<file path="src/rtl/bsg_dmc_ui_burst_adapter_if.sv">
// rtl/bsg_dmc_ui_burst_adapter_if.sv - UI request/data and DMC app_* signal bundle for the burst adapter
interface bsg_dmc_ui_burst_adapter_if #(
   parameter int ui_addr_width_p = 28,
   parameter int ui_data_width_p = 32
);
   localparam int mask_width_lp = ui_data_width_p / 8;

   // request stream
   logic                       req_v_i;
   logic                       req_write_i;
   logic [ui_addr_width_p-1:0] req_addr_i;
   logic                       req_ready_o;

   // write data stream
   logic                       wdata_v_i;
   logic [ui_data_width_p-1:0] wdata_i;
   logic [mask_width_lp-1:0]   wmask_i;
   logic                       wdata_ready_o;

   // read return stream
   logic                       rdata_v_o;
   logic [ui_data_width_p-1:0] rdata_o;
   logic                       rdata_last_o;
   logic                       rdata_yumi_i;

   // DMC app_* side
   logic [ui_addr_width_p-1:0] app_addr_o;
   logic [2:0]                 app_cmd_o;
   logic                       app_en_o;
   logic                       app_rdy_i;
   logic                       app_wdf_wren_o;
   logic [ui_data_width_p-1:0] app_wdf_data_o;
   logic [mask_width_lp-1:0]   app_wdf_mask_o;
   logic                       app_wdf_end_o;
   logic                       app_wdf_rdy_i;
   logic                       app_rd_data_valid_i;
   logic [ui_data_width_p-1:0] app_rd_data_i;
   logic                       app_rd_data_end_i;

   logic                       err_o;

   // adapter side
   modport slave (
      input  req_v_i, req_write_i, req_addr_i,
      output req_ready_o,
      input  wdata_v_i, wdata_i, wmask_i,
      output wdata_ready_o,
      output rdata_v_o, rdata_o, rdata_last_o,
      input  rdata_yumi_i,
      output app_addr_o, app_cmd_o, app_en_o,
      input  app_rdy_i,
      output app_wdf_wren_o, app_wdf_data_o, app_wdf_mask_o, app_wdf_end_o,
      input  app_wdf_rdy_i,
      input  app_rd_data_valid_i, app_rd_data_i, app_rd_data_end_i,
      output err_o
   );

   // requester / DMC model side
   modport master (
      output req_v_i, req_write_i, req_addr_i,
      input  req_ready_o,
      output wdata_v_i, wdata_i, wmask_i,
      input  wdata_ready_o,
      input  rdata_v_o, rdata_o, rdata_last_o,
      output rdata_yumi_i,
      input  app_addr_o, app_cmd_o, app_en_o,
      output app_rdy_i,
      input  app_wdf_wren_o, app_wdf_data_o, app_wdf_mask_o, app_wdf_end_o,
      output app_wdf_rdy_i,
      output app_rd_data_valid_i, app_rd_data_i, app_rd_data_end_i,
      input  err_o
   );
endinterface

</file>
<file path="src/rtl/bsg_dmc_ui_burst_adapter.sv">
// rtl/bsg_dmc_ui_burst_adapter.sv - UI request/wdata to DMC app_* bursts with credit-protected read FIFO; optional checks via BSG_DMC_UI_BURST_ADAPTER_CHECK_EN
module bsg_dmc_ui_burst_adapter #(
   parameter int ui_addr_width_p = 28,
   parameter int ui_data_width_p = 32,
   parameter int ui_burst_len_p  = 4,
   parameter int rd_fifo_els_p   = 8
) (
   input  logic clk_i,
   input  logic reset_n_i,
   bsg_dmc_ui_burst_adapter_if.slave bus
);
   localparam int lg_burst_lp     = $clog2(ui_burst_len_p);
   localparam int credit_width_lp = $clog2(rd_fifo_els_p + 1);
   localparam int ptr_width_lp    = (rd_fifo_els_p > 1) ? $clog2(rd_fifo_els_p) : 1;

   localparam logic [2:0] cmd_wr_lp = 3'b000;
   localparam logic [2:0] cmd_rd_lp = 3'b001;

   localparam logic [credit_width_lp-1:0] burst_credits_lp = credit_width_lp'(ui_burst_len_p);
   localparam logic [credit_width_lp-1:0] fifo_els_lp      = credit_width_lp'(rd_fifo_els_p);
   localparam logic [lg_burst_lp-1:0]     last_beat_lp     = lg_burst_lp'(ui_burst_len_p - 1);
   localparam logic [ptr_width_lp-1:0]    last_ptr_lp      = ptr_width_lp'(rd_fifo_els_p - 1);

   typedef enum logic [1:0] {IDLE, CMD, WDATA} state_e;

   state_e                     state_r;
   logic                       write_r;
   logic [lg_burst_lp-1:0]     wbeat_r;
   logic [lg_burst_lp-1:0]     rbeat_r;
   logic [credit_width_lp-1:0] credits_r;
   logic [credit_width_lp-1:0] count_r;
   logic [ptr_width_lp-1:0]    wptr_r;
   logic [ptr_width_lp-1:0]    rptr_r;
   logic [ui_data_width_p-1:0] data_mem_r [rd_fifo_els_p];
   logic [rd_fifo_els_p-1:0]   last_mem_r;

   logic in_wdata;
   logic req_fire;
   logic cmd_fire;
   logic rd_cmd_fire;
   logic wbeat_fire;
   logic wlast;
   logic rlast;
   logic enq;
   logic deq;

   assign in_wdata    = (state_r == WDATA);
   assign req_fire    = bus.req_v_i & bus.req_ready_o;
   assign cmd_fire    = bus.app_en_o & bus.app_rdy_i;
   assign rd_cmd_fire = cmd_fire & ~write_r;
   assign wlast       = (wbeat_r == last_beat_lp);
   assign wbeat_fire  = bus.app_wdf_wren_o & bus.app_wdf_rdy_i;
   assign rlast       = (rbeat_r == last_beat_lp);
   assign enq         = bus.app_rd_data_valid_i;
   assign deq         = bus.rdata_v_o & bus.rdata_yumi_i;

   // Reads are only taken when a whole burst of FIFO space is reserved, since
   // the DMC cannot be stalled once it starts returning data. Gated by reset
   // so the output drops immediately when reset is asserted.
   assign bus.req_ready_o = reset_n_i & (state_r == IDLE)
                          & (bus.req_write_i | (credits_r >= burst_credits_lp));

   // Write beats flow straight through while a write burst is in progress.
   assign bus.wdata_ready_o  = in_wdata & bus.app_wdf_rdy_i;
   assign bus.app_wdf_wren_o = in_wdata & bus.wdata_v_i;
   assign bus.app_wdf_data_o = in_wdata ? bus.wdata_i : '0;
   assign bus.app_wdf_mask_o = in_wdata ? bus.wmask_i : '0;
   assign bus.app_wdf_end_o  = bus.app_wdf_wren_o & wlast;

   // Read return: outputs masked when empty so stale entries never show.
   assign bus.rdata_v_o    = (count_r != '0);
   assign bus.rdata_o      = bus.rdata_v_o ? data_mem_r[rptr_r] : '0;
   assign bus.rdata_last_o = bus.rdata_v_o & last_mem_r[rptr_r];

   // Command FSM: latch request, hold command until accepted, then count write beats.
   always_ff @(posedge clk_i or negedge reset_n_i) begin
      if (!reset_n_i) begin
         state_r        <= IDLE;
         write_r        <= 1'b0;
         wbeat_r        <= '0;
         bus.app_en_o   <= 1'b0;
         bus.app_cmd_o  <= '0;
         bus.app_addr_o <= '0;
      end else begin
         case (state_r)
            IDLE: begin
               if (req_fire) begin
                  write_r        <= bus.req_write_i;
                  bus.app_addr_o <= bus.req_addr_i;
                  bus.app_cmd_o  <= bus.req_write_i ? cmd_wr_lp : cmd_rd_lp;
                  bus.app_en_o   <= 1'b1;
                  state_r        <= CMD;
               end
            end
            CMD: begin
               if (bus.app_rdy_i) begin
                  bus.app_en_o <= 1'b0;
                  wbeat_r      <= '0;
                  state_r      <= write_r ? WDATA : IDLE;
               end
            end
            WDATA: begin
               if (wbeat_fire) begin
                  wbeat_r <= wbeat_r + 1'b1;
                  if (wlast) begin
                     state_r <= IDLE;
                  end
               end
            end
            default: state_r <= IDLE;
         endcase
      end
   end

   // Credits track free FIFO space not yet promised to an issued read.
   always_ff @(posedge clk_i or negedge reset_n_i) begin
      if (!reset_n_i) begin
         credits_r <= fifo_els_lp;
      end else begin
         credits_r <= credits_r
                    - (rd_cmd_fire ? burst_credits_lp : '0)
                    + credit_width_lp'(deq);
      end
   end

   // FIFO pointers, occupancy and the read-beat counter that generates last.
   always_ff @(posedge clk_i or negedge reset_n_i) begin
      if (!reset_n_i) begin
         wptr_r  <= '0;
         rptr_r  <= '0;
         count_r <= '0;
         rbeat_r <= '0;
      end else begin
         if (enq) begin
            wptr_r  <= (wptr_r == last_ptr_lp) ? '0 : wptr_r + 1'b1;
            rbeat_r <= rbeat_r + 1'b1;
         end
         if (deq) begin
            rptr_r <= (rptr_r == last_ptr_lp) ? '0 : rptr_r + 1'b1;
         end
         count_r <= count_r + credit_width_lp'(enq) - credit_width_lp'(deq);
      end
   end

   // FIFO storage; contents are don't-care until written, so no reset.
   always_ff @(posedge clk_i) begin
      if (enq) begin
         data_mem_r[wptr_r] <= bus.app_rd_data_i;
         last_mem_r[wptr_r] <= rlast;
      end
   end

`ifdef BSG_DMC_UI_BURST_ADAPTER_CHECK_EN
   logic [credit_width_lp-1:0] outstanding;
   logic                       err_set;

   // Beats owed by the DMC: reserved space that is not yet filled.
   assign outstanding = fifo_els_lp - credits_r - count_r;
   assign err_set     = (enq & (bus.app_rd_data_end_i != rlast))
                      | (enq & (outstanding == '0))
                      | (cmd_fire & (|bus.app_addr_o[lg_burst_lp-1:0]));

   // Sticky protocol error flag.
   always_ff @(posedge clk_i or negedge reset_n_i) begin
      if (!reset_n_i) begin
         bus.err_o <= 1'b0;
      end else if (err_set) begin
         bus.err_o <= 1'b1;
      end
   end
`else
   logic unused_end;
   assign unused_end = bus.app_rd_data_end_i;
   assign bus.err_o  = 1'b0;
`endif

endmodule
</file>
<file path="src/flat_wrapper.sv">
// flat-port wrapper written by rule: the top's interface ports become plain ports
module bsg_dmc_ui_burst_adapter_flat 
#(
   parameter int ui_addr_width_p = 28,
   parameter int ui_data_width_p = 32,
   parameter int ui_burst_len_p  = 4,
   parameter int rd_fifo_els_p   = 8
)
  (clk_i, reset_n_i, bus_req_v_i, bus_req_write_i, bus_req_addr_i, bus_req_ready_o, bus_wdata_v_i, bus_wdata_i, bus_wmask_i, bus_wdata_ready_o, bus_rdata_v_o, bus_rdata_o, bus_rdata_last_o, bus_rdata_yumi_i, bus_app_addr_o, bus_app_cmd_o, bus_app_en_o, bus_app_rdy_i, bus_app_wdf_wren_o, bus_app_wdf_data_o, bus_app_wdf_mask_o, bus_app_wdf_end_o, bus_app_wdf_rdy_i, bus_app_rd_data_valid_i, bus_app_rd_data_i, bus_app_rd_data_end_i, bus_err_o);
  bsg_dmc_ui_burst_adapter_if #(.ui_addr_width_p(ui_addr_width_p), .ui_data_width_p(ui_data_width_p)) bus_i ();
  input  logic clk_i;
  input  logic reset_n_i;
  input wire logic [$bits(bus_i.req_v_i)-1:0] bus_req_v_i;
  input wire logic [$bits(bus_i.req_write_i)-1:0] bus_req_write_i;
  input wire logic [$bits(bus_i.req_addr_i)-1:0] bus_req_addr_i;
  output wire logic [$bits(bus_i.req_ready_o)-1:0] bus_req_ready_o;
  input wire logic [$bits(bus_i.wdata_v_i)-1:0] bus_wdata_v_i;
  input wire logic [$bits(bus_i.wdata_i)-1:0] bus_wdata_i;
  input wire logic [$bits(bus_i.wmask_i)-1:0] bus_wmask_i;
  output wire logic [$bits(bus_i.wdata_ready_o)-1:0] bus_wdata_ready_o;
  output wire logic [$bits(bus_i.rdata_v_o)-1:0] bus_rdata_v_o;
  output wire logic [$bits(bus_i.rdata_o)-1:0] bus_rdata_o;
  output wire logic [$bits(bus_i.rdata_last_o)-1:0] bus_rdata_last_o;
  input wire logic [$bits(bus_i.rdata_yumi_i)-1:0] bus_rdata_yumi_i;
  output wire logic [$bits(bus_i.app_addr_o)-1:0] bus_app_addr_o;
  output wire logic [$bits(bus_i.app_cmd_o)-1:0] bus_app_cmd_o;
  output wire logic [$bits(bus_i.app_en_o)-1:0] bus_app_en_o;
  input wire logic [$bits(bus_i.app_rdy_i)-1:0] bus_app_rdy_i;
  output wire logic [$bits(bus_i.app_wdf_wren_o)-1:0] bus_app_wdf_wren_o;
  output wire logic [$bits(bus_i.app_wdf_data_o)-1:0] bus_app_wdf_data_o;
  output wire logic [$bits(bus_i.app_wdf_mask_o)-1:0] bus_app_wdf_mask_o;
  output wire logic [$bits(bus_i.app_wdf_end_o)-1:0] bus_app_wdf_end_o;
  input wire logic [$bits(bus_i.app_wdf_rdy_i)-1:0] bus_app_wdf_rdy_i;
  input wire logic [$bits(bus_i.app_rd_data_valid_i)-1:0] bus_app_rd_data_valid_i;
  input wire logic [$bits(bus_i.app_rd_data_i)-1:0] bus_app_rd_data_i;
  input wire logic [$bits(bus_i.app_rd_data_end_i)-1:0] bus_app_rd_data_end_i;
  output wire logic [$bits(bus_i.err_o)-1:0] bus_err_o;
  assign bus_i.req_v_i = bus_req_v_i;
  assign bus_i.req_write_i = bus_req_write_i;
  assign bus_i.req_addr_i = bus_req_addr_i;
  assign bus_req_ready_o = bus_i.req_ready_o;
  assign bus_i.wdata_v_i = bus_wdata_v_i;
  assign bus_i.wdata_i = bus_wdata_i;
  assign bus_i.wmask_i = bus_wmask_i;
  assign bus_wdata_ready_o = bus_i.wdata_ready_o;
  assign bus_rdata_v_o = bus_i.rdata_v_o;
  assign bus_rdata_o = bus_i.rdata_o;
  assign bus_rdata_last_o = bus_i.rdata_last_o;
  assign bus_i.rdata_yumi_i = bus_rdata_yumi_i;
  assign bus_app_addr_o = bus_i.app_addr_o;
  assign bus_app_cmd_o = bus_i.app_cmd_o;
  assign bus_app_en_o = bus_i.app_en_o;
  assign bus_i.app_rdy_i = bus_app_rdy_i;
  assign bus_app_wdf_wren_o = bus_i.app_wdf_wren_o;
  assign bus_app_wdf_data_o = bus_i.app_wdf_data_o;
  assign bus_app_wdf_mask_o = bus_i.app_wdf_mask_o;
  assign bus_app_wdf_end_o = bus_i.app_wdf_end_o;
  assign bus_i.app_wdf_rdy_i = bus_app_wdf_rdy_i;
  assign bus_i.app_rd_data_valid_i = bus_app_rd_data_valid_i;
  assign bus_i.app_rd_data_i = bus_app_rd_data_i;
  assign bus_i.app_rd_data_end_i = bus_app_rd_data_end_i;
  assign bus_err_o = bus_i.err_o;
  bsg_dmc_ui_burst_adapter #(.ui_addr_width_p(ui_addr_width_p), .ui_data_width_p(ui_data_width_p), .ui_burst_len_p(ui_burst_len_p), .rd_fifo_els_p(rd_fifo_els_p)) u_core (.clk_i(clk_i), .reset_n_i(reset_n_i), .bus(bus_i));
endmodule
</file>
<file path="config.mk">
export PLATFORM = asap7
export DESIGN_NAME = bsg_dmc_ui_burst_adapter_flat
export DESIGN_NICKNAME = d
export VERILOG_FILES = /design/src/rtl/bsg_dmc_ui_burst_adapter_if.sv /design/src/rtl/bsg_dmc_ui_burst_adapter.sv /design/src/flat_wrapper.sv
export SDC_FILE = /design/constraint.sdc
export NUM_CORES = 1
export LEC_CHECK = 0
export ABC_AREA = 1
export BUFFER_PORTS_ARGS = -buffer_cell BUFx2_ASAP7_75t_R
export CAP_MARGIN = 10
export CORE_MARGIN = 1.5
export CORE_UTILIZATION = 59
export CORNER = WC
export DETAILED_ROUTE_END_ITERATION = 16
export PLACE_DENSITY = 0.89
export RECOVER_POWER = 50
export SLEW_MARGIN = 15
export SYNTH_ARGS = -nofsm -noshare
export SYNTH_HDL_FRONTEND = slang
export SYNTH_SLANG_ARGS = --single-unit
export TNS_END_PERCENT = 1
</file>
<file path="constraint.sdc">
# times in ps, capacitances in fF
create_clock -name clk_i -period 570 [get_ports clk_i]
set_clock_uncertainty 10 [all_clocks]
set_input_delay 57 -clock clk_i [delete_from_list [all_inputs] [get_ports clk_i]]
set_output_delay 57 -clock clk_i [all_outputs]
set_load 5 [all_outputs]
</file>
Word-level counts from Yosys, hierarchy flattened
Memories as Yosys holds them, arrays and structs flattened.
Index checks and enable logic that the tools add are counted.

storage, ports and cells
  bits in registers = 61
  RAM bits = 256
  bits of input ports = 106
  output and inout bits = 107
  logic and storage cells = 83
  memories = 1

cells by class
  $add $sub $neg = 8
  magnitude comparators = 4
  eq/ne operators = 10
  multiplexer cells = 26
  bitwise operators = 13
  reduce and logical (&&, ||, !) cells = 9

memories
  name               depth  bits a word  read ports  clocked after memory_dff  wr ports  line                            text
  u_core.data_mem_r  8      32           1           0                         1         bsg_dmc_ui_burst_adapter.sv:34  logic [ui_data_width_p-1:0] data_mem_r [rd_fifo_els_p];

operator list
  operator                                             count
  two-way mux 32 bit                                   2
  two-way mux 2 bit                                    7
  bitwise AND 1 bit                                    11
  two-way mux 3 bit                                    3
  adder 4 x 1 -> 4 bit                                 2
  bitwise mux 8 bit                                    1
  < comparator 3 x 4 -> 1 bit, second input constant   2
  two-way mux 1 bit                                    7
  adder 3 x 1 -> 3 bit, second input constant          2
  equality test 2 bit, second input constant           3
  equality test 3 bit, second input constant           2
  != test 2 bit, second input constant                 3
  one-hot mux 2 bit (3 select lines)                   1
  AND reduction 3 bit                                  2
  adder 2 x 1 -> 2 bit, second input constant          2
  >= comparator 4 x 3 -> 1 bit, second input constant  1
  two-way mux 4 bit                                    1
  one-hot mux 2 bit (2 select lines)                   1
  AND reduction 4 bit                                  1
  nonzero test 2 bit                                   2
  nonzero test 4 bit                                   1
  subtractor 4 x 1 -> 4 bit                            1
  subtractor 4 bit                                     1
  binary-select mux 1 bit (select 3 bit)               1
  10 further kinds                                     10

Logic depth before layout (Yosys ltp)
Gate-level depths: netlist of run 1.

  word-level depth = 6
  depth in mapped cells = 9
  mapped depth without buffers = 8

Worst setup path after synthesis of run 1
OpenSTA, ideal clock, no wires.

  kind = register to register
  start point = register u_core.count_r[2]
  end point = register u_core.count_r[2]
  setup time = 34.3 ps
  arrival = 428.4 ps
  required time = 525.7 ps
  path slack = 97.3 ps
  stages on the path, launching flop included = 9
  buffers on the path = 0
  clock period less this slack = 472.7 ps
  cells stage by stage = DFFASRHQNx1 > NAND2x1 > OAI21x1 > NOR2x2 > AO21x1 > NAND2x1 > FAx1 > XOR2x2 > XOR2x2

between the ends
  cells in the longest elaborated chain, start to end = 3
  elaborated cells between the ends (all ways) = 4
  those cells by class = add/sub (2); bitwise (1); reduce/logical (1)

ends and longest elaborated chain
  item                                                                          line                             text
  start: declaration                                                            bsg_dmc_ui_burst_adapter.sv:31   logic [credit_width_lp-1:0] count_r;
  start signal: assignment                                                      bsg_dmc_ui_burst_adapter.sv:141  count_r <= count_r + credit_width_lp'(enq) - credit_width_lp'(deq);
  parallel branches: the longest is 2 deep, another holds adder 4 x 1 -> 4 bit  --
  subtractor 4 x 1 -> 4 bit *                                                   bsg_dmc_ui_burst_adapter.sv:141

Every way passes the cells marked *.
A chain may end at the register's enable or synchronous reset.

Worst setup path after layout of run 1
  start point = register u_core.rptr_r[1]
  end point = output port bus_rdata_o[26]

between the ends
  cells in the longest elaborated chain, start to end = 2

ends and longest elaborated chain
  item                      line                             text
  start: declaration        bsg_dmc_ui_burst_adapter.sv:33   logic [ptr_width_lp-1:0] rptr_r;
  start signal: assignment  bsg_dmc_ui_burst_adapter.sv:139  rptr_r <= (rptr_r == last_ptr_lp) ? '0 : rptr_r + 1'b1;
  memory read (8 x 32 bit)  --
  two-way mux 32 bit        bsg_dmc_ui_burst_adapter.sv:72   assign bus.rdata_o = bus.rdata_v_o ? data_mem_r[rptr_r] : '0;
  end: declaration          flat_wrapper.sv:22               output wire logic [$bits(bus_i.rdata_o)-1:0] bus_rdata_o;

Every way passes these cells.

==> summary.txt, run 1 <==
die height = 22.2 um
Avg Cell Area, Syn = 0.132 um2
Total Nets Final = 2165
full die area = 492 um2
drc violations = 0
grt ovf = 0
Setup CP Type = reg2out
yosys warns = 1
DR WL M3 = 2480 um
Slowest cell on crit path = DFFASRHQNx1
leakage = 2.82 uW
setup TNS = -260 ps
Critical Path Max Stage Delay = 104 ps
row count = 70
setup slack after layout = -17.8 ps
Fill cells = 1535
f_max = 1.70 GHz
Hold WC Path Type = in2reg
Unique masters post-synth = 36
critical-path cell list = INVx3 > BUFx12f > AO21x1 > AO21x1 > AO21x1 > AOI21x1 > BUFx3
CP arrival = 521 ps
area grow syn2layout = 17.5%
M2 WL = 1580 um
first-pass GRT wire length = 7660 um
via count = 16100
IO Count = 213
FF+latch area = 96.3 um2
Slew Limit Fails = 123
pre-CTS setup slack = 69.4 ps
footprint of the multi-input gates = 101 um2
IO Port Bufs = 208
GPL Wtd Cong = 0.561
clock transition at the registers of the reported paths = 23 ps
core box area = 362 um2
worst vdd ir = 4940 uV
Starting Density = 0.600
Mapped Area = 217 um2
Tmin final = 588 ps
ANT nets after route = 0
vias in the first global route = 15200
Clock Tree Buf Depth = 3
GRT Overall Usage = 0.118
final core occ = 0.704
MaxCap Viol Count = 0
Hold Fails Final Rpt = 0
# H-tree levels = 2
insertion delay to the later sink of the worst-skew pair = 141 ps
wire length per cell = 2.19 um
clock root buffer = BUFx4
number of CTS-inserted buffers = 39
Worst Path Buf+Inv = 3
Worst Path Max Fanout = 41
Die Wd = 22.2 um
crit start category = flip-flop
M4 WL post-DR = 652 um
cell family with most CP delay = compound AO/OA/AOI/OAI gates
CTS tree = done
final setup vio count = 32
largest net degree at the start of global routing = 57
Worst path most repeated cell = AO21x1
Detailed Route Iter0 Violations = 249
average via count per standard cell = 7.25
share of layout cells above drive strength 1 = 0.289
CP required = 503 ps
failing checks = max-slew violations, negative setup slack
register area share after synthesis = 0.443
CP endpoint kind = output pin
number of diodes = 0
Sink Count = 315
status = finished with violations
cell count after synthesis = 1652
synthesis-stage register bit count = 315
Tot Pwr = 3300 uW
Slew @ Worst Pin = 375 ps
final WL = 4880 um
pwr/cell area = 12900 nW/um2
RSZ-0062 raised after global routing = true
drt first pass iters = 4
dpl hpwl = 2810 um
period utilization = 1.03
slew margin rel. = -0.173
## worst paths after layout
kind	from	endpoint	slack, ps	cells after the start
setup reg to reg	u_core.wptr_r[0]	u_core.data_mem_r[5][20]	0.8	5
max in group asynchronous	reset_n_i	u_core.credits_r[3]	365	3
setup / recovery	u_core.rptr_r[1]	bus_rdata_o[26]	-18	7
hold / removal	bus_app_rd_data_i[2]	u_core.data_mem_r[6][2]	6	5
hold reg to reg	u_core.last_mem_r[4]	u_core.last_mem_r[4]	69	1
min in group asynchronous	reset_n_i	u_core.bus.app_addr_o[2]	41	3
## cell usage after synthesis
master       number  area share
AO21x2           20      0.0094
DFFHQNx1        264        0.35
AND4x1            1     0.00047
NOR2x2            4      0.0027
XOR2x2           12      0.0089
INVx2             2     0.00054
BUFx3            44       0.018
AO21x1          423        0.17
NAND3x1           1     0.00074
TIEHIx1           1     0.00020
OR2x2             1     0.00040
OA21x2           38       0.018
INVx4             2     0.00081
AND3x1           50       0.020
BUFx4             1     0.00047
OR3x2             1     0.00047
NOR2x1          338        0.14
AND3x2            1     0.00047
BUFx2            52       0.017
DFFASRHQNx1      51       0.089
AND3x4            4      0.0038
NAND2x2           2      0.0013
TIELOx1           1     0.00020
NOR3x1            2      0.0015
INVx3             2     0.00067
FAx1              1     0.00094
OR3x1            15      0.0060
OAI21x1          59       0.032
INVx1           127       0.026
NAND2x1          15      0.0060
BUFx4f            1     0.00054
BUFx12f          15       0.018
XNOR2x2           5      0.0037
BUFx6f            9      0.0060
AND2x2            8      0.0032
AOI21x1          79       0.042
## final cells by class
class	count	area share
Clock buffer	66	0.0368
Clock inverter	2	0.000343
Inverter	133	0.0239
Multi-Input combinational cell	1080	0.397
Sequential cell	315	0.377
Tap cell	140	0.0160
Tie cell	54	0.00926
Timing Repair Buffer	435	0.139
## sequential cells by signal (all words and copies together), names as in the netlist
signal	cells
u_core.bus.app_addr_o	28
u_core.bus.app_cmd_o	1
u_core.bus.app_en_o	1
u_core.count_r	4
u_core.credits_r	4
u_core.data_mem_r	256
u_core.last_mem_r	8
u_core.rbeat_r	2
u_core.rptr_r	3
u_core.state_r	2
u_core.wbeat_r	2
u_core.wptr_r	3
u_core.write_r	1
## power by group
group / switching [uW] / internal, uW / total [uW] / leakage, uW
combinational: 881 / 817 / 1700 / 1.73
clock: 178 / 237 / 415 / 0.170
sequential: 189 / 994 / 1180 / 0.920
total: 1250 / 2050 / 3300 / 2.82
## repair_timing
action	CTS	global route
setup buffers	11	0
hold buffers	173	8
resized for setup	74	30
endpoints found under the hold margin	345	13
endpoints found under the setup margin	46	70
pin swaps	10	11
gates cloned	2	0
## worst reg2reg max path, stage by stage (launching register included)
cell and delay, ps:
DFFASRHQNx1 123, NOR2x1 60, AND3x2 196, BUFx6f 108, NOR2x1 29, AO21x1 35
## stage by stage
step                cell area (um2)  hold slack [ps]  instances
finish                          255             6.30       2225
global placement                229             66.3       1963
global route                    255             1.01       2225
detailed placement              229             67.5       1963
floorplan                       220             4.16       1704
CTS                             255           0.0153       2217
## metal layers
layer | share of wire | GRT usage | vias to the layer above
M4 | 0.13 | 0.0279 | 211
M3 | 0.51 | 0.253 | 1275
M6 | 0 | 0 | 0
M7 | 0 | 0 | -
M1 | - | - | 6175
M5 | 0.036 | 0.0280 | 0
M2 | 0.32 | 0.264 | 8480
## cell families (layout without fill, tap and decap cells)
kind of cell / Yosys count / count (layout) / synth area share
xor gates and xnor gates: 17 / 17 / 0.0125
AOI/OAI and AO/OA: 619 / 619 / 0.272
buffers and inverters: 255 / 636 / 0.0879
and+or+nand+nor: 443 / 443 / 0.183
adders and majority gates: 1 / 1 / 0.000939
other: 2 / 54 / 0.000403
DFF: 315 / 315 / 0.443
## cells in the final DEF, fill, tap and decap left out, types with 16 or more instances in the layout
master / instances
AND3x1: 52
AO21x1: 423
AO21x2: 20
AOI21x1: 79
BUFx2: 391
BUFx3: 27
BUFx6f: 18
BUFx8: 36
DFFASRHQNx1: 51
DFFHQNx1: 264
INVx1: 127
NOR2x1: 338
OA21x2: 38
OAI21x1: 59
OR3x1: 16
TIEHIx1: 51
(Power assumes the default switching activity.)
==> run 2: changes to the inputs <==
--- a/config.mk
+++ b/config.mk
@@ -6,13 +6,13 @@
 export NUM_CORES = 1
 export LEC_CHECK = 0
 export ABC_AREA = 1
-export BUFFER_PORTS_ARGS = -buffer_cell BUFx2_ASAP7_75t_R
 export CAP_MARGIN = 10
 export CORE_MARGIN = 1.5
-export CORE_UTILIZATION = 59
+export CORE_UTILIZATION = 60
 export CORNER = WC
 export DETAILED_ROUTE_END_ITERATION = 16
-export PLACE_DENSITY = 0.89
+export DONT_BUFFER_PORTS = 1
+export PLACE_DENSITY = 0.85
 export RECOVER_POWER = 50
 export SLEW_MARGIN = 15
 export SYNTH_ARGS = -nofsm -noshare
==> run 2 against run 1 <==
The flow still finishes with violations (max-slew violations, negative setup slack); final area decreased by 2.3%; wire length increased by 2.7%; maximum frequency about the same; critical path type unchanged; critical endpoint is now bus_rdata_o[7].
==> summary.txt, run 2 (synthesized netlist as in run 1, its figures left out) <==
setup slack after layout = -17.8 ps (about the same)
Hold WC Path Type = in2reg (unchanged)
f_max = 1.70 GHz (about the same)
die height = 22.0 um (was 22.2 um)
Critical Path Max Stage Delay = 110 ps (was 104 ps)
final WL = 5020 um (was 4880 um)
IO Count = 213 (unchanged)
drt first pass iters = 4 (unchanged)
Clock Tree Buf Depth = 3 (unchanged)
Largest regs = u_core.data_mem_r x256, u_core.bus.app_addr_o x28, u_core.last_mem_r x8 (unchanged)
CP required = 503 ps (about the same)
CP arrival = 521 ps (about the same)
final setup vio count = 41 (was 32)
average via count per standard cell = 7.42 (was 7.25)
insertion delay to the later sink of the worst-skew pair = 144 ps (was 141 ps)
IO Port Bufs = 0 (was 208)
first-pass GRT wire length = 7560 um (was 7660 um)
Worst Path Max Fanout = 16 (was 41)
Slowest cell on crit path = DFFASRHQNx1 (unchanged)
leakage = 2.69 uW (was 2.82 uW)
Top reg by flops = u_core.data_mem_r (unchanged)
worst vdd ir = 4680 uV (was 4940 uV)
Tot Pwr = 3210 uW (was 3300 uW)
Setup CP Type = reg2out (unchanged)
R2R setup slack = -9 ps (was 0.8 ps)
vias in the first global route = 14800 (was 15200)
Slew @ Worst Pin = 386 ps (was 375 ps)
number of CTS-inserted buffers = 39 (unchanged)
cell family with most CP delay = buffers and inverters (was compound AO/OA/AOI/OAI gates)
full die area = 485 um2 (was 492 um2)
clock root buffer = BUFx4 (unchanged)
Sink Count = 315 (unchanged)
max reg flops = 256 (unchanged)
design area = 249 um2 (was 255 um2)
Hold Fails Final Rpt = 0 (unchanged)
Die Wd = 22.0 um (was 22.2 um)
via count = 15900 (was 16100)
CP endpoint kind = output pin (unchanged)
dpl hpwl = 2740 um (was 2810 um)
Total Nets Final = 2086 (was 2165)
# H-tree levels = 2 (unchanged)
Starting Density = 0.605 (was 0.600)
slew margin rel. = -0.207 (was -0.173)
Worst Path Buf+Inv = 3 (unchanged)
GPL Wtd Cong = 0.577 (was 0.561)
number of diodes = 0 (unchanged)
most frequent cells in the layout = 423 x AO21x1, 334 x NOR2x1, 328 x BUFx2, 264 x DFFHQNx1, 126 x INVx1 (was 423 x AO21x1, 391 x BUFx2, 338 x NOR2x1, 264 x DFFHQNx1, 127 x INVx1)
period utilization = 1.03 (about the same)
critical-path cell list = BUFx4f > NOR2x2 > BUFx6f > BUFx6f > AOI21x1 > AOI21x1 > OA21x2 (was INVx3 > BUFx12f > AO21x1 > AO21x1 > AO21x1 > AOI21x1 > BUFx3)
status = finished with violations (unchanged)
pwr/cell area = 12900 nW/um2 (about the same)
drc violations = 0 (unchanged)
Fill cells = 1613 (was 1535)
MaxCap Viol Count = 0 (unchanged)
crit start category = flip-flop (unchanged)
largest net degree at the start of global routing = 91 (was 57)
GRT Overall Usage = 0.118 (about the same)
area grow syn2layout = 14.7% (was 17.5%)
grt ovf = 0 (unchanged)
row count = 70 (unchanged)
Detailed Route Iter0 Violations = 376 (was 249)
wire length per cell = 2.34 um (was 2.19 um)
ANT nets after route = 0 (unchanged)
commonest non-fill, non-tap cell in the layout = AO21x1 (unchanged)
clock transition at the registers of the reported paths = 24 ps (was 23 ps)
CTS tree = done (unchanged)
share of layout cells above drive strength 1 = 0.265 (was 0.289)
failing checks = max-slew violations, negative setup slack (unchanged)
placed cell areas = 214 um2 (was 229 um2)
Slew Limit Fails = 80 (was 123)
Tmin final = 588 ps (about the same)
RSZ-0062 raised after global routing = true (unchanged)
core box area = 359 um2 (was 362 um2)
==> run 2: cell count changes in the layout (fill, tap and decap cells not counted), moves of 7 or more <==
cell | before | now
BUFx2 | 391 | 328
BUFx6f | 18 | 9
BUFx3 | 27 | 10
BUFx4f | 8 | 15
==> run 2: per-layer routing <==
layer | global-route usage | part of all wire | vias up | wire length (um)
M7 | 0 | 0 | - | 0
M6 | 0 | 0 | 0 | 0
M3 | 0.247 | 0.50 | 1282 | 2490
M5 | 0.0298 | 0.039 | 0 | 197
M4 | 0.0345 | 0.14 | 225 | 682
M2 | 0.262 | 0.33 | 8403 | 1640
M1 | - | - | 6017 | -
==> run 2: final cells by class <==
cell class,instances,area [um2],area share
sequential,315,96.3,0.386
tap,140,4.08,0.0164
tie,54,2.36,0.00948
inverter,133,6.04,0.0242
clock buffer,63,8.59,0.0345
timing repair buffer,356,29.7,0.119
clock inverter,5,0.335,0.00135
multi-input combinational,1080,102,0.409
==> run 2: final timing paths <==
kind | from | endpoint | cells after the start
min in group asynchronous | reset_n_i | u_core.bus.app_addr_o[10] | 5
hold reg to reg | u_core.last_mem_r[4] | u_core.last_mem_r[4] | 1
setup / recovery | u_core.rptr_r[1] | bus_rdata_o[7] | 7
max in group asynchronous | reset_n_i | u_core.credits_r[3] | 5
hold / removal | bus_rdata_yumi_i | u_core.count_r[1] | 6
setup reg to reg | u_core.wptr_r[0] | u_core.data_mem_r[6][27] | 6
==> run 2: report_power, final <==
| group | leakage, uW | switching [uW] | internal, uW |
|---|---|---|---|
| logic | 1.62 | 877 | 751 |
| registers | 0.920 | 190 | 994 |
| clock network | 0.156 | 177 | 214 |
| total | 2.69 | 1240 | 1960 |
==> run 2: tightest hold or removal path, delay by kind of cell <==
family                   cells  cell delay (ps)
buffers and inverters        3               69
adder cells (fa/ha/maj)      1               23
AND/OR/NAND/NOR              1               18
AO/OA/AOI/OAI                1               14
==> run 2: repair_timing <==
action | CTS | global route
hold buffers | 301 | 3
cloned | 0 | 8
pin swaps | 3 | 24
setup buffers | 5 | 4
setup endpoints to repair | 59 | 35
hold endpoints to repair | 360 | 8
==> run 2: through the flow <==
| step | setup WS, ps | TNS (ps) | instances | utilization | hold WS [ps] |
|---|---|---|---|---|---|
| final | -17.8 | -427 | 2146 | 0.694 | 7.28 |
| after global routing | -37.3 | -1301 | 2146 | 0.694 | 2.64 |
| after CTS | -29.3 | -717 | 2131 | 0.685 | 0.115 |
| after detailed placement | 62.8 | 0 | 1757 | 0.596 | 18.7 |
| after global placement | 65.1 | 0 | 1757 | 0.596 | 17.0 |
| after floorplan | 97.3 | 0 | 1704 | - | 4.16 |
==> run 3: changes to the inputs <==
--- a/config.mk
+++ b/config.mk
@@ -7,7 +7,6 @@
 export LEC_CHECK = 0
 export ABC_AREA = 1
 export CAP_MARGIN = 10
-export CORE_MARGIN = 1.5
 export CORE_UTILIZATION = 60
 export CORNER = WC
 export DETAILED_ROUTE_END_ITERATION = 16
==> run 3 against run 2 <==
The run still ends with max-slew violations, negative setup slack unresolved; sequential power about the same; maximum frequency up 2.1%; worst setup slack better by 12 ps; core utilization up 0.90 points; sequential share of layout area down 0.38 points; cell count up 0.75%; sequential cell count unchanged; total power up 1.2%; die area down 8.9%; first-iteration DRC count down 13%; clock power up 6.1%.
==> summary.txt, run 3 (synthesized netlist as in run 1, its figures left out) <==
status = finished with violations (unchanged)
failing checks = max-slew violations, negative setup slack (unchanged)
drc violations = 0 (unchanged)
CTS tree = done (unchanged)
CP required = 503 ps (about the same)
MaxCap Viol Count = 0 (unchanged)
number of diodes = 0 (unchanged)
CP endpoint kind = output pin (unchanged)
worst vdd ir = 5510 uV (was 4680 uV)
ANT nets after route = 0 (unchanged)
crit start category = flip-flop (unchanged)
Pint = 1990 uW (was 1960 uW)
row count = 70 (unchanged)
RSZ-0062 raised after global routing = true (unchanged)
commonest non-fill, non-tap cell in the layout = AO21x1 (unchanged)
Clk pwr share = 0.128 (was 0.122)
Total Nets Final = 2100 (was 2086)
clock root buffer = BUFx4 (unchanged)
GRT Overall Usage = 0.128 (was 0.118)
# H-tree levels = 2 (unchanged)
Hold Fails Final Rpt = 0 (unchanged)
most frequent cells in the layout = 423 x AO21x1, 339 x BUFx2, 330 x NOR2x1, 264 x DFFHQNx1, 127 x INVx1 (was 423 x AO21x1, 334 x NOR2x1, 328 x BUFx2, 264 x DFFHQNx1, 126 x INVx1)
Detailed Route Iter0 Violations = 329 (was 376)
Clock Tree Buf Depth = 3 (unchanged)
Net Sw Frac = 0.385 (was 0.388)
Tmin final = 576 ps (was 588 ps)
area grow syn2layout = 15.9% (was 14.7%)
Slew Limit Fails = 80 (unchanged)
Largest regs = u_core.data_mem_r x256, u_core.bus.app_addr_o x28, u_core.last_mem_r x8 (unchanged)
Slew @ Worst Pin = 385 ps (was 386 ps)
average via count per standard cell = 7.41 (was 7.42)
footprint of the multi-input gates = 102 um2 (about the same)
GPL Wtd Cong = 0.578 (was 0.577)
FF+latch area = 96.3 um2 (unchanged)
Critical Path Max Stage Delay = 93 ps (was 110 ps)
Hold WC Path Type = in2reg (unchanged)
full die area = 442 um2 (was 485 um2)
largest net degree at the start of global routing = 79 (was 91)
leakage = 2.76 uW (was 2.69 uW)
pwr/cell area = 12900 nW/um2 (about the same)
core box area = 358 um2 (was 359 um2)
slew margin rel. = -0.203 (was -0.207)
critical-path cell list = BUFx6f > INVx6 > BUFx16f > NOR2x1 > OA21x2 > OAI21x1 > AOI21x1 (was BUFx4f > NOR2x2 > BUFx6f > BUFx6f > AOI21x1 > AOI21x1 > OA21x2)
Comb pwr share = 0.506 (was 0.508)
f_max = 1.74 GHz (was 1.70 GHz)
setup slack after layout = -5.76 ps (was -17.8 ps)
Top reg by flops = u_core.data_mem_r (unchanged)
first-pass GRT wire length = 7400 um (was 7560 um)
setup TNS = -41.4 ps (was -427 ps)
Sw Pwr = 1250 uW (was 1240 uW)
clock transition at the registers of the reported paths = 23 ps (was 24 ps)
Die Wd = 21.0 um (was 22.0 um)
Starting Density = 0.607 (was 0.605)
final WL = 4910 um (was 5020 um)
cell family with most CP delay = buffers and inverters (unchanged)
final setup vio count = 18 (was 41)
Sink Count = 315 (unchanged)
Worst Path Buf+Inv = 3 (unchanged)
grt ovf = 0 (unchanged)
final core occ = 0.703 (was 0.694)
IO Port Bufs = 0 (unchanged)
period utilization = 1.01 (was 1.03)
share of layout cells above drive strength 1 = 0.276 (was 0.265)
Fill cells = 1563 (was 1613)
via count = 16000 (was 15900)
dpl hpwl = 2690 um (was 2740 um)
max reg flops = 256 (unchanged)
Tot Pwr = 3240 uW (was 3210 uW)
number of CTS-inserted buffers = 39 (unchanged)
vias in the first global route = 15100 (was 14800)
pre-CTS setup slack = 91.1 ps (was 62.8 ps)
drt first pass iters = 4 (unchanged)
Setup CP Type = reg2out (unchanged)
register share of total power = 0.366 (was 0.370)
Worst Path Max Fanout = 53 (was 16)
die height = 21.0 um (was 22.0 um)
insertion delay to the later sink of the worst-skew pair = 144 ps (about the same)
Slowest cell on crit path = DFFASRHQNx1 (unchanged)
IO Count = 213 (unchanged)
Min Hold Slack = 10.7 ps (was 7.28 ps)
wire length per cell = 2.27 um (was 2.34 um)
CP arrival = 509 ps (was 521 ps)
run 3: cell types whose count changed in the layout (fill, tap and decap cells not counted), moves of 2 or more:
cell	previous run	this run
AND3x1	48	40
AND3x2	5	13
BUFx10	1	5
BUFx12f	7	5
BUFx16f	2	4
BUFx2	328	339
BUFx4f	15	9
BUFx6f	9	14
BUFx8	35	37
INVx3	6	2
NOR2x1	334	330
NOR2x2	8	12
run 3: power by group through the flow:
stage / registers, uW / logic (uW) / clock network, uW
after floorplan: 1180 / 1350 / 0
after global placement: 1190 / 1410 / 0
after detailed placement: 1200 / 1430 / 0
after CTS: 1180 / 1570 / 415
after global routing: 1200 / 1710 / 434
final: 1190 / 1640 / 415
run 3: repair_timing:
item	4_1_cts	5_1_grt
hold buffers	311	2
pin swaps	5	15
setup buffers	5	4
endpoints found under the hold margin	361	12
gates cloned	2	6
setup endpoints to repair	64	64
run 3: final timing paths:
path	to	cells after the start	from	slack (ps)
worst max-delay path	bus_rdata_o[16]	7	u_core.rptr_r[0]	-6
worst min-delay path	u_core.rbeat_r[1]	4	bus_app_rd_data_valid_i	11
worst max register to register	u_core.data_mem_r[1][8]	6	u_core.wptr_r[0]	-0.1
worst min register to register	u_core.last_mem_r[4]	1	u_core.last_mem_r[4]	68
max in group asynchronous	u_core.credits_r[3]	5	reset_n_i	324
min in group asynchronous	u_core.count_r[3]	5	reset_n_i	85
run 3: through the flow:
stage | cell area (um2) | instances
6_report | 252 | 2162
5_1_grt | 252 | 2162
4_1_cts | 249 | 2151
3_5_place_dp | 215 | 1763
3_3_place_gp | 215 | 1763
2_1_floorplan | 220 | 1704
run 3: tightest hold or removal path: cells and delay by family:
kind | cells | cell delay, ps
XOR/XNOR | 1 | 40
AND/OR/NAND/NOR | 1 | 22
buffers and inverters | 2 | 66
run 3: cell type report:
class | count | area share
Multi-Input combinational cell | 1080 | 0.406
Sequential cell | 315 | 0.383
Timing Repair Buffer | 369 | 0.123
Clock buffer | 67 | 0.0375
Inverter | 133 | 0.0242
Tap cell | 140 | 0.0162
Tie cell | 54 | 0.00938
Clock inverter | 3 | 0.000637
Timing Repair inverter | 1 | 0.000348
run 3: metal layers:
layer | track usage | wire length [um] | up-vias
M7 | 0 | 0 | -
M6 | 0.00302 | 4 | 0
M5 | 0.0424 | 218 | 2
M4 | 0.0313 | 666 | 223
M3 | 0.268 | 2420 | 1319
M2 | 0.283 | 1610 | 8428
M1 | - | - | 6047
